**config.mk**
```make
export PLATFORM = ihp-sg13g2
export DESIGN_NAME = mul
export DESIGN_NICKNAME = d
export VERILOG_FILES = /design/src/rtl/mul.sv
export SDC_FILE = /design/constraint.sdc
export NUM_CORES = 1
export LEC_CHECK = 0
export BUFFER_PORTS_ARGS = -buffer_cell sg13g2_buf_4
export CAP_MARGIN = 10
export CORE_MARGIN = 25
export CORE_UTILIZATION = 50
export DETAILED_ROUTE_END_ITERATION = 16
export PLACE_DENSITY = 0.73
export SYNTH_ARGS = -nofsm -noshare
export SYNTH_HDL_FRONTEND = slang
export SYNTH_SLANG_ARGS = --single-unit
```
**constraint.sdc**
```tcl
create_clock -name clk -period 2.9 [get_ports clk]
set_input_delay 0 -clock clk [delete_from_list [all_inputs] [get_ports clk]]
set_output_delay 0 -clock clk [all_outputs]
set_load 0.02 [all_outputs]
```
**src/rtl/mul.sv**
```systemverilog
// mul -- pipelined signed two's-complement multiplier, o_do = i_d1 * i_d2.
//
// Three register stages, one new operand pair accepted every clock:
//   stage 1: capture the operands
//   stage 2: radix-4 Booth recode of the multiplier, partial products of the
//            multiplicand at OW bits, carry-save reduction to sum/carry
//   stage 3: carry-propagate add of sum/carry into the output register
// Operands sampled on rising edge k appear on o_do just after edge k+2.
//
// Ports:
//   clk    in   rising-edge clock
//   rst_n  in   asynchronous active-low reset, clears every pipeline register
//   i_d1   in   DW-bit multiplicand, signed
//   i_d2   in   DW-bit multiplier, signed
//   o_do   out  OW-bit product, signed, registered
//
// The product output is named o_do because a bare "do" is a reserved
// keyword in SystemVerilog.
module mul #(
    parameter int DW = 9,
    parameter int OW = 18
) (
    input  logic          clk,
    input  logic          rst_n,
    input  logic [DW-1:0] i_d1,
    input  logic [DW-1:0] i_d2,
    output logic [OW-1:0] o_do
);

    // Number of Booth digits; the multiplier is sign-extended to EW = 2*ND
    // bits, which is always at least one bit wider than DW.
    localparam int ND = (DW + 2) / 2;
    localparam int EW = 2 * ND;

    if (DW < 2) begin : g_bad_dw
        $error("mul: DW must be at least 2");
    end
    if (OW != 2 * DW) begin : g_bad_ow
        $error("mul: OW must equal 2*DW");
    end

    // ------------------------------------------------------------------
    // Stage 1: operand registers
    // ------------------------------------------------------------------
    logic [DW-1:0] r_d1;
    logic [DW-1:0] r_d2;

    always_ff @(posedge clk or negedge rst_n) begin
        if (!rst_n) begin
            r_d1 <= '0;
            r_d2 <= '0;
        end else begin
            r_d1 <= i_d1;
            r_d2 <= i_d2;
        end
    end

    // ------------------------------------------------------------------
    // Stage 2: Booth recoding, partial products, carry-save reduction
    // ------------------------------------------------------------------
    logic [OW-1:0] w_a;     // multiplicand sign-extended to product width
    logic [EW:0]   w_y;     // sign-extended multiplier with implicit y[-1]=0

    assign w_a = {{(OW - DW){r_d1[DW-1]}}, r_d1};
    assign w_y = {{(EW - DW){r_d2[DW-1]}}, r_d2, 1'b0};

    logic [ND-1:0][OW-1:0] w_pp;    // weighted partial products
    logic [ND-1:0][OW-1:0] w_s;     // running carry-save sum
    logic [ND-1:0][OW-1:0] w_c;     // running carry-save carry

    for (genvar gi = 0; gi < ND; gi++) begin : g_booth
        logic [2:0]    w_bits;
        logic [OW-1:0] w_mag;

        // Bits y[2i+1], y[2i], y[2i-1] select digit -2y[2i+1]+y[2i]+y[2i-1].
        assign w_bits = w_y[2*gi+2 -: 3];

        always_comb begin
            w_mag = '0;
            case (w_bits)
                3'b001, 3'b010: w_mag = w_a;
                3'b011:         w_mag = w_a << 1;
                3'b100:         w_mag = -(w_a << 1);
                3'b101, 3'b110: w_mag = -w_a;
                default:        w_mag = '0;
            endcase
        end

        // Digit i carries weight 4^i; bits shifted past OW are discarded,
        // which is harmless since all arithmetic is modulo 2^OW.
        assign w_pp[gi] = w_mag << (2 * gi);
    end

    // Chain of 3:2 compressors folds each partial product into sum/carry.
    assign w_s[0] = w_pp[0];
    assign w_c[0] = '0;

    for (genvar gi = 1; gi < ND; gi++) begin : g_csa
        assign w_s[gi] = w_s[gi-1] ^ w_c[gi-1] ^ w_pp[gi];
        assign w_c[gi] = ((w_s[gi-1] & w_c[gi-1]) |
                          (w_s[gi-1] & w_pp[gi])  |
                          (w_c[gi-1] & w_pp[gi])) << 1;
    end

    logic [OW-1:0] r_sum;
    logic [OW-1:0] r_carry;

    always_ff @(posedge clk or negedge rst_n) begin
        if (!rst_n) begin
            r_sum   <= '0;
            r_carry <= '0;
        end else begin
            r_sum   <= w_s[ND-1];
            r_carry <= w_c[ND-1];
        end
    end

    // ------------------------------------------------------------------
    // Stage 3: carry-propagate add
    // ------------------------------------------------------------------
    logic [OW-1:0] r_do;

    always_ff @(posedge clk or negedge rst_n) begin
        if (!rst_n) begin
            r_do <= '0;
        end else begin
            r_do <= r_sum + r_carry;
        end
    end

    assign o_do = r_do;

endmodule

```
Yosys cells after proc, flatten, opt, wreduce, memory -nomap -nowiden
Index checks and enable logic that the tools add are counted.
{ "word_totals": {"regBits": 71, "output_inout_bits": 18, "word_cells": 71} }
{ "classes": {"addsub": 3, "n_eq_ne": 27, "mux": 5, "bitwise": 23, "reduce_logical": 8} }
{ "op_table": {"columns": ["op", "n"], "rows": [
  ["$and 17x17->17", 10],
  ["$xor 18x18->18", 7],
  ["$or 17x17->17", 6],
  ["$pmux 16 s4", 1],
  ["$pmux 14 s4", 1],
  ["$pmux 18 s3", 1],
  ["$pmux 12 s4", 1],
  ["$pmux 10 s4", 1],
  ["$eq 3x3->1 const B", 12],
  ["$neg 18->18", 2],
  ["$eq 3x2->1 const B", 8],
  ["$add 18x18->18", 1],
  ["$reduce_or 2->1", 8],
  ["$eq 3x1->1 const B", 4],
  ["$eq 2x2->1 const B", 2],
  ["$eq 2x1->1 const B", 1]
]} }

Depth between registers and ports, before layout
Gate-level depths: netlist (run 1).
{ "logic_depth": {"ltp_word": 13, "mapped_depth": 14, "depth_no_buf": 9} }

Least setup slack after synthesis (run 1)
Ideal clock, no wire load.
{ "synth_timing": {"path_kind": "register -> register", "startpoint": "register r_d1[1]", "endpoint": "register r_sum[10]", "setup_time_ns": 0.130, "t_arrival_ns": 1.930, "setup_slack_ns": 0.840, "stages_incl_launch_ff": 13, "cell_sequence": "dfrbpq_1 buf_16 or4_1 buf_4 mux2_1 a221oi_1 or3_1 buf_1 xnor2_1 mux2_1 a221oi_1 xor2_1 xnor2_1"} }
{ "synth_lines": {"columns": ["item", "line_no", "source"], "rows": [
  ["start, declared", "45", "logic [DW-1:0] r_d1;"],
  ["start signal, assigned", "53", "r_d1 <= i_d1;"],
  ["end signal, assigned", "113", "r_sum <= w_s[ND-1];"],
  ["end, declared", "105", "logic [OW-1:0] r_sum;"]
]} }

==> flow_summary.yaml, run 1 <==
status:
  outcome: "finished, violations left"
  violations: "fanout limit"
drt:
  drcViolationCount: 0
  routed_wl_um: 24700
  vias_per_cell: 6.86
  maxUsedRoutingLayer: "Metal5"
  wl_metal4_um: 1550
  wl_per_cell_um: 25.2
  drt_iter0_markers: 511
  route.metal3.wl_um: 11200
  first_pass_iters: 8
  drt-metal2-wl_um: 11900
  final_antenna_net_count: 0
  dr_total_vias: 6744
floorplanning:
  ios: 38
  core.rowCount: 39
  die_h_um: 202
  initial_core_util: 0.516
  die_area_sq_um: 40700
  coreArea_sq_um: 22300
  die_w_um: 202
  n_tap_cell: 0
sta:
  postLayoutSetupSlackWorst_ns: 0.427
  setup_tns_ns: 0
  max_freq_mhz: 404
  grt_setup_unrepaired: "false"
  hold_viol: 0
  drv_fanout: 1
  finalClockSkew_ns: 0.0246
  finalCritPeriodShare: 0.853
  min_period_ns: 2.47
  final_max_slew_viol_count: 0
  worst_pin_slew_ns: 0.398
  setup_viol_count_final: 0
  slew_headroom: 0.841
logic_synthesis:
  syn_nets: 915
  synthCells: 895
  syn_area_per_cell_sq_um: 12.9
  seq_area_frac_synth: 0.281
  ys_ff_latch: 66
  synth_area_sq_um: 11500
  yosysUniqueCellTypes: 34
  ys_warn_count: 1
worst_setup_path:
  critical_path_class: "reg2reg"
  end_kind: "flop"
  worstPathRequired_ns: 3.07
  worstPathArrival_ns: 2.65
  cp_max_fo: 8
  start_kind: "flop"
global_route:
  grt_max_degree: 17
  grt_pass1_vias: 6551
  grt_antenna_before_repair: 0
  grt_util_all_layers: 0.0815
  grt_pass1_wl_um: 40100
  gr-total-overflow: 0
job:
  cap_viol_max_count: 0
clocking:
  clkLatencyLatePin_ns: 0.31
  clkTransAtPathRegs_ns: 0.03
  root_buffer: "buf_8"
  cts_resized: 0
  htreeDepth: 4
  cts_tree: "done"
  cts_sinks: 66
  cts_buffers: 17
  cts_setup_buffers: 0
  cts_buffer_depth: 2
placement:
  dpl.cell_count: 933
  hpwlAfterDp_um: 19400
  globalplace.congestion: 0.520
  pre_cts_slack_ns: 0.443
  portBuffers: 37
power_and_ir_drop:
  seqPwrFrac: 0.419
  p_int_mw: 2.95
  sw_frac_of_total: 0.267
  combPwrFrac: 0.285
  netSwitchingPower_mw: 1.08
  p_clk_frac: 0.296
  p_per_area_nw_per_um2: 308
  p_leak_nw: 649
  peakVddDrop_mv: 11.1
layout:
  fin_nets: 991
  diodes: 0
  drive_gt1_frac: 0.0671
  stdcell_count: 983
  syn_to_final_growth_pct: 13.4
worst_hold_path:
  hold_path.class: "in2reg"
[cell usage after synthesis (all sizes together)]
cell type,instances,share of area
o21ai,110,0.087
a21oi,87,0.070
buf,87,0.067
nand2,75,0.048
nor2,68,0.043
dfrbpq,66,0.28
xnor2,51,0.064
a221oi,38,0.048
nor3,37,0.029
nand3,35,0.028
xor2,25,0.032
nor2b,23,0.018
a21o,20,0.022
inv,20,0.0095
nand4,20,0.019
a22oi,19,0.018
and2,19,0.015
nand2b,18,0.014
nor4,16,0.018
or2,14,0.011
or3,11,0.012
mux2,10,0.016
and4,8,0.010
and3,7,0.0077
nand3b,7,0.0077
or4,4,0.0050
[power groups by stage]
stage / Sequential, mW / Clock (mW) / Combinational (mW)
2_1_floorplan: 1.71 / 0 / 0.803
3_3_place_gp: 1.69 / 0 / 1.11
3_5_place_dp: 1.70 / 0 / 1.13
4_1_cts: 1.69 / 1.22 / 1.15
5_1_grt: 1.70 / 1.27 / 1.28
6_report: 1.69 / 1.19 / 1.15
[layer usage]
layer	vias up	GRT usage
Metal5	-	0
Metal4	15	0.00191
Metal3	288	0.134
Metal2	3035	0.196
Metal1	3406	-
[placed cells by master (no fill, tap or decap), types with 7 or more instances in the layout]
cell type / count
a21o_1: 20
a21oi_1: 84
a221oi_1: 38
a22oi_1: 19
and2_1: 19
and3_1: 7
and4_1: 8
buf_1: 85
buf_16: 16
buf_4: 37
dfrbpq_1: 66
dlygate4sd3_1: 19
inv_1: 34
mux2_1: 10
nand2_1: 73
nand2b_1: 18
nand3_1: 35
nand3b_1: 7
nand4_1: 20
nor2_1: 67
nor2b_1: 23
nor3_1: 37
nor4_1: 13
o21ai_1: 110
or2_1: 14
or3_1: 11
xnor2_1: 51
xor2_1: 25
[worst max-delay path: stages, from the launching register on]
cell and delay, ns:
dfrbpq_1 0.25, nor4_2 0.27, buf_2 0.20, buf_2 0.15, nand2_1 0.22, a21oi_1 0.17, a21oi_2 0.08, xnor2_1 0.28
a21oi_1 0.18, or4_1 0.26, a221oi_1 0.18, xnor2_1 0.12
[cell families (layout without fill, tap and decap cells)]
logic type | Yosys count | after routing | synth area share
multiplexers | 10 | 10 | 0.0158
AND/OR/NAND/NOR | 362 | 362 | 0.286
buffers and inverters | 107 | 195 | 0.0765
AO/OA/AOI/OAI | 274 | 274 | 0.245
flip-flops | 66 | 66 | 0.281
XOR/XNOR | 76 | 76 | 0.0959
[area by class of cell]
cell class / count / area (sq um)
Sequential cell: 66 / 3230
Multi-Input combinational cell: 722 / 7390
Fill cell: 1262 / 9240
Timing Repair Buffer: 144 / 1490
Inverter: 20 / 109
Clock inverter: 14 / 76.2
Clock buffer: 17 / 749
[repair_timing]
item / 4_1_cts / 5_1_grt
hold endpoints to repair: 22 / 0
setup endpoints to repair: 0 / 0
hold buffers: 19 / 0
[registers in the layout, indices dropped and copies added (netlist names)]
register  cells
o_do         18
r_sum        18
r_carry      12
r_d1          9
r_d2          9
[through the flow]
step                utilization  power, mW  cell area, sq um  hold WS [ns]
floorplan                     -       2.51             11500        0.0322
global placement          0.534       2.81             11900        0.0918
detailed placement        0.534       2.83             11900        0.0919
CTS                       0.585       4.06             13000         0.137
global route              0.585       4.25             13000        0.0606
finish                    0.585       4.03             13000         0.154
[worst paths after layout]
| check | slack, ns | from | end | depth (start not counted) |
|---|---|---|---|---|
| min reg2reg | 0.19 | r_sum[5] | o_do[5] | 0 |
| max reg2reg | 0.43 | r_d1[0] | r_sum[9] | 11 |
| min in group asynchronous | 0.28 | rst_n | r_d2[1] | 2 |
| max | 0.43 | r_d1[0] | r_sum[9] | 11 |
| max in group asynchronous | 1.83 | rst_n | o_do[6] | 6 |
| min | 0.15 | i_d2[0] | r_d2[0] | 2 |
Power figures use the tool's default switching activity.
==> inputs of run 2 (changes only) <==
CTS_BUF_LIST = sg13g2_buf_4 sg13g2_buf_8   (was not set)
==> run 2 against run 1 <==
  * The run still ends with fanout limit unresolved
  * Critical path depth unchanged
  * Combinational power about the same
  * Sequential share of layout area up 0.68 points
  * Via count up 0.50%
  * Sequential cell count unchanged
  * Register-to-register slack worse by 0.04 ns
  * Fmax down 1.7%
  * Clock-buffer cell count unchanged
  * Die area unchanged
  * Largest power group unchanged
==> flow_summary.yaml, run 2 (same netlist as run 1, synthesis figures left out) <==
worst_setup_path:
  worstReg2RegStart: "r_d1[0]"
  cp_max_fo: 8
  reg2reg_to: "r_sum[9]"
  r2r_setup_slack_ns: 0.38
  reg2reg_depth: 11
  end_kind: "flop"
  start_kind: "flop"
  worstPathRequired_ns: 3.01
  worstPathArrival_ns: 2.62
  critical_path_class: "reg2reg"
drt:
  drt-metal2-wl_um: 11600
  drcViolationCount: 0
  dr_total_vias: 6778
  wl_per_cell_um: 25.0
  wl_metal4_um: 1660
  route.metal3.wl_um: 11200
  first_pass_iters: 5
  final_antenna_net_count: 0
  routed_wl_um: 24600
  drt_iter0_markers: 556
  vias_per_cell: 6.90
floorplanning:
  die_w_um: 202
  coreArea_sq_um: 22300
  die_area_sq_um: 40700
  die_h_um: 202
  initial_core_util: 0.516
  core.rowCount: 39
  n_tap_cell: 0
  ios: 38
worst_hold_path:
  hold_path.class: "reg2reg"
  min_path_cells: 0
  min_to: "o_do[5]"
  min-delay-start: "r_sum[5]"
global_route:
  gr-total-overflow: 0
  grt_util_all_layers: 0.0810
  grt_max_degree: 17
  grt_pass1_vias: 6538
  grt_pass1_wl_um: 40000
  grt_antenna_before_repair: 0
clocking:
  cts_hold_buf: 19
  htreeDepth: 4
  cts_sinks: 66
  clkLatencyLatePin_ns: 0.24
  cts_tree: "done"
  cts_setup_buffers: 0
  root_buffer: "buf_8"
  cts_buffers: 17
  clkTransAtPathRegs_ns: 0.03
  cts_resized: 0
  cts_buffer_depth: 2
power_and_ir_drop:
  combPwrFrac: 0.323
  seqPwrFrac: 0.475
  p_per_area_nw_per_um2: 280
  peakVddDrop_mv: 7.25
  netSwitchingPower_mw: 1.00
  p_int_mw: 2.55
  p_clk_frac: 0.203
  p_leak_nw: 658
  sw_frac_of_total: 0.283
job:
  cap_viol_max_count: 0
placement:
  portBuffers: 37
  hpwlAfterDp_um: 19400
  dpl.cell_count: 933
  globalplace.congestion: 0.520
layout:
  postLayoutCoreUtil: 0.570
  n_fill_cell: 1298
  diodes: 0
  mostFrequentLayoutCells: "o21ai_1 (110), buf_1 (85), a21oi_1 (84)"
  final_common_cell: "o21ai_1"
  syn_to_final_growth_pct: 10.4
  drive_gt1_frac: 0.0671
  fin_nets: 991
  stdcell_count: 983
sta:
  finalCritPeriodShare: 0.868
  grt_setup_unrepaired: "false"
  drv_fanout: 1
  max_freq_mhz: 397
  min_period_ns: 2.52
  worst_pin_slew_ns: 0.400
  hold_viol: 0
  setup_viol_count_final: 0
  final_max_slew_viol_count: 0
  slew_headroom: 0.841
  finalClockSkew_ns: 0.0163
  setup_tns_ns: 0
status:
  outcome: "finished, violations left"
  violations: "fanout limit"
## run 2: cell types whose count changed in the layout (fill, tap and decap cells not counted)
cell | previous run | this run
buf_16 | 16 | 0
buf_8 | 1 | 17
## run 2: power by group through the flow
stage               logic (mW)  clock network [mW]  registers, mW
floorplan                0.803                   0           1.71
CTS                       1.15               0.740           1.69
detailed placement        1.13                   0           1.70
global route              1.27               0.789           1.70
global placement          1.11                   0           1.69
finish                    1.15               0.720           1.69
## run 2: cell type report
cell class	count	area [sq um]	share of cell area
clock buffers	17	401	0.0316
clock inverters	14	76.2	0.00600
multi-input cells	722	7390	0.582
repair buffers	144	1490	0.117
inverters	20	109	0.00857
flip-flops and latches	66	3230	0.255
## run 2: how the worst max path moves through the flow
stage                        from           to  slack (ns)  cells past startpoint
after floorplan           r_d1[1]    r_sum[10]        0.84                     12
after global placement    r_d1[0]    r_sum[12]        0.58                     11
after detailed placement  r_d1[0]     r_sum[9]        0.44                     11
after CTS                 r_d1[0]     r_sum[9]        0.43                     11
after global routing      r_d1[0]  r_carry[13]        0.17                     10
final                     r_d1[0]     r_sum[9]        0.38                     11
## run 2: per-stage QoR
stage	setup WS, ns	instance area, sq um	power (mW)	hold slack (ns)
4_1_cts	0.433	12700	3.58	0.190
3_3_place_gp	0.580	11900	2.81	0.0918
6_report	0.383	12700	3.55	0.193
2_1_floorplan	0.840	11500	2.51	0.0322
5_1_grt	0.169	12700	3.77	0.163
3_5_place_dp	0.443	11900	2.83	0.0919
## run 2: layer usage
metal,GRT usage,vias to the layer above,part of all wire
Metal3,0.134,295,0.46
Metal5,0,-,0.0047
Metal1,-,3406,-
Metal4,0.00255,13,0.067
Metal2,0.194,3064,0.47
## run 2: worst max-delay path: stages (launching register included)
cell and delay [ns]:
dfrbpq_1 0.28, or4_1 0.21, buf_1 0.17, buf_1 0.19, nor4_2 0.06, nor4_1 0.22
a22oi_1 0.23, xnor2_1 0.30, a21oi_1 0.18, or4_1 0.26, a221oi_1 0.18, xnor2_1 0.12
==> inputs of run 3 (changes only) <==
ABC_AREA = 1   (was not set)
PLACE_DENSITY = 0.74   (was 0.73)
==> run 3 against run 2 <==
  * The run still ends with fanout limit unresolved
  * Combinational power is 23% lower
  * Sequential power is 4% lower
  * Global-route usage down 1.6 points
  * Clock power shrank 2.8%
  * Sequential cell count is the same
  * Area after synthesis down 27%
  * Via count is 36% lower
  * Critical endpoint is now r_sum[10]
  * Largest power group unchanged
==> flow_summary.yaml, run 3 <==
sta:
  setup_viol_count_final: 0
  worst_pin_slew_ns: 0.383
  drv_fanout: 1
  finalCritPeriodShare: 0.772
  grt_setup_unrepaired: "false"
  slew_headroom: 0.847
  hold_viol: 0
  finalClockSkew_ns: 0.00681
  final_max_slew_viol_count: 0
  setup_tns_ns: 0
  min_period_ns: 2.24
  max_freq_mhz: 447
floorplanning:
  die_w_um: 180
  die_h_um: 180
  coreArea_sq_um: 16100
  n_tap_cell: 0
  die_area_sq_um: 32400
  core.rowCount: 33
  ios: 38
  initial_core_util: 0.524
global_route:
  grt_pass1_wl_um: 24400
  grt_util_all_layers: 0.0649
  grt_max_degree: 17
  grt_antenna_before_repair: 0
  grt_pass1_vias: 4108
  gr-total-overflow: 0
drt:
  dr_total_vias: 4311
  final_antenna_net_count: 0
  drt-metal2-wl_um: 7450
  vias_per_cell: 5.85
  wl_metal4_um: 1080
  drcViolationCount: 0
  routed_wl_um: 14600
  wl_per_cell_um: 19.8
  drt_iter0_markers: 238
  first_pass_iters: 4
  route.metal3.wl_um: 6070
worst_setup_path:
  cp_max_fo: 7
  reg2reg_depth: 18
  worstPathRequired_ns: 3.11
  worstReg2RegStart: "r_d1[3]"
  reg2reg_to: "r_sum[10]"
  worstPathArrival_ns: 2.45
  r2r_setup_slack_ns: 0.66
  start_kind: "flop"
  critical_path_class: "reg2reg"
  end_kind: "flop"
logic_synthesis:
  yosys-top-cells-count: "nand2_1 (188), nor2_1 (68), dfrbpq_1 (66)"
  yosys.area.top_type: "dfrbpq_1"
  yosysUniqueCellTypes: 33
  synth_area_sq_um: 8440
  syn_nets: 664
  seq_area_frac_synth: 0.383
  ys.flop_type: "dfrbpq_1"
  synth.top_cell.area_share: 0.383
  synth.most_common_cell: "nand2_1"
  ys_ff_latch: 66
  ys_warn_count: 1
  synth.area.top_cells: "dfrbpq_1 (38%), nand2_1 (16%), nor2_1 (5.8%)"
  synthCells: 644
  syn_area_per_cell_sq_um: 13.1
power_and_ir_drop:
  p_leak_nw: 460
  p_per_area_nw_per_um2: 330
  power_mw: 3.20
  peakVddDrop_mv: 5.23
worst_hold_path:
  min_path_cells: 2
  hold_path.class: "in2reg"
  min-delay-start: "i_d1[5]"
  min_to: "r_d1[5]"
job:
  cap_viol_max_count: 0
clocking:
  cts_resized: 0
  cts_buffer_depth: 2
  cts_tree: "done"
  htreeDepth: 4
  cts_sinks: 66
  root_buffer: "buf_4"
  cts_buffers: 17
  clkLatencyLatePin_ns: 0.33
  clkTransAtPathRegs_ns: 0.03
placement:
  hpwlAfterDp_um: 11600
  portBuffers: 37
  globalplace.congestion: 0.509
layout:
  final_common_cell: "nand2_1"
  syn_to_final_growth_pct: 14.8
  mostFrequentLayoutCells: "nand2_1 (188), nor2_1 (68), dfrbpq_1 (66)"
  drive_gt1_frac: 0.125
  diodes: 0
  fin_nets: 745
status:
  violations: "fanout limit"
  outcome: "finished, violations left"
## run 3: cell types whose count changed after synthesis, moves of 16 or more
| cell | before | now |
|---|---|---|
| nand2_2 | 2 | 25 |
| a21oi_1 | 84 | 19 |
| o21ai_1 | 110 | 12 |
| nand4_1 | 20 | 4 |
| nor3_1 | 37 | 2 |
| a221oi_1 | 38 | 7 |
| inv_1 | 20 | 51 |
| buf_1 | 61 | 4 |
| buf_2 | 18 | 0 |
| a21o_1 | 20 | 1 |
| xnor2_1 | 51 | 25 |
| and2_1 | 19 | 1 |
| nand2_1 | 73 | 188 |
| nand3_1 | 35 | 51 |
## run 3: kinds of logic after synthesis
| group | share of synthesized area |
|---|---|
| simple gates | 0.381 |
| buf+inv | 0.0638 |
| flops | 0.383 |
| compound gates | 0.0777 |
| xor+xnor | 0.0946 |
## run 3: per-stage QoR
stage               worst slack [ns]  hold WS [ns]   util  cells  cell area (sq um)
global route                   0.432        0.0901  0.602    737               9690
floorplan                       1.09        0.0322      -    644               8440
finish                         0.661         0.135  0.602    737               9690
detailed placement             0.692        0.0919  0.553    687               8910
CTS                            0.674         0.112  0.602    737               9690
global placement               0.825        0.0919  0.553    687               8910
## run 3: repair_timing
action,CTS,global route
hold buffers,19,0
endpoints found under the hold margin,21,0
setup endpoints to repair,0,0
setup buffers,0,0
## run 3: worst max-delay path by stage
stage	from	to	slack, ns	cells past startpoint
2_1_floorplan	r_d1[0]	r_sum[10]	1.09	19
3_3_place_gp	r_d1[3]	r_sum[10]	0.82	19
3_5_place_dp	r_d1[3]	r_sum[10]	0.69	18
4_1_cts	r_d1[3]	r_sum[10]	0.67	18
5_1_grt	r_d1[3]	r_sum[11]	0.43	20
6_report	r_d1[3]	r_sum[10]	0.66	18
## run 3: power breakdown
group          total (mW)  switching, mW  internal [mW]
registers            1.62         0.0649           1.56
logic               0.881          0.466          0.415
clock network       0.700          0.270          0.429
## run 3: critical path, cell delays in order (launching register included)
cell and delay (ns):
dfrbpq_1 0.32, inv_16 0.05, nand3_1 0.17, nor3_2 0.15, nand3_1 0.18, nand2_2 0.12, nand2_2 0.10, buf_1 0.16
nand2_2 0.06, nand2_2 0.08, nand2_1 0.06, nand2_2 0.07, nand2_1 0.05, nand3_1 0.14, nand3_1 0.11, nand3_1 0.14
nand2_1 0.08, nand2b_2 0.05, nand2_2 0.03
## run 3: metal layers
metal / global-route usage / vias up / share of wire
Metal5: 0 / - / 0.00055
Metal3: 0.0980 / 188 / 0.42
Metal2: 0.170 / 1828 / 0.51
Metal1: - / 2293 / -
Metal4: 0 / 2 / 0.074
## run 3: area by class of cell
class	instances	area (sq um)
Sequential cell	66	3230
Inverter	54	330
Clock inverter	14	76.2
Multi-Input combinational cell	511	4670
Timing Repair Buffer	75	989
Clock buffer	17	392
Fill cell	870	6420
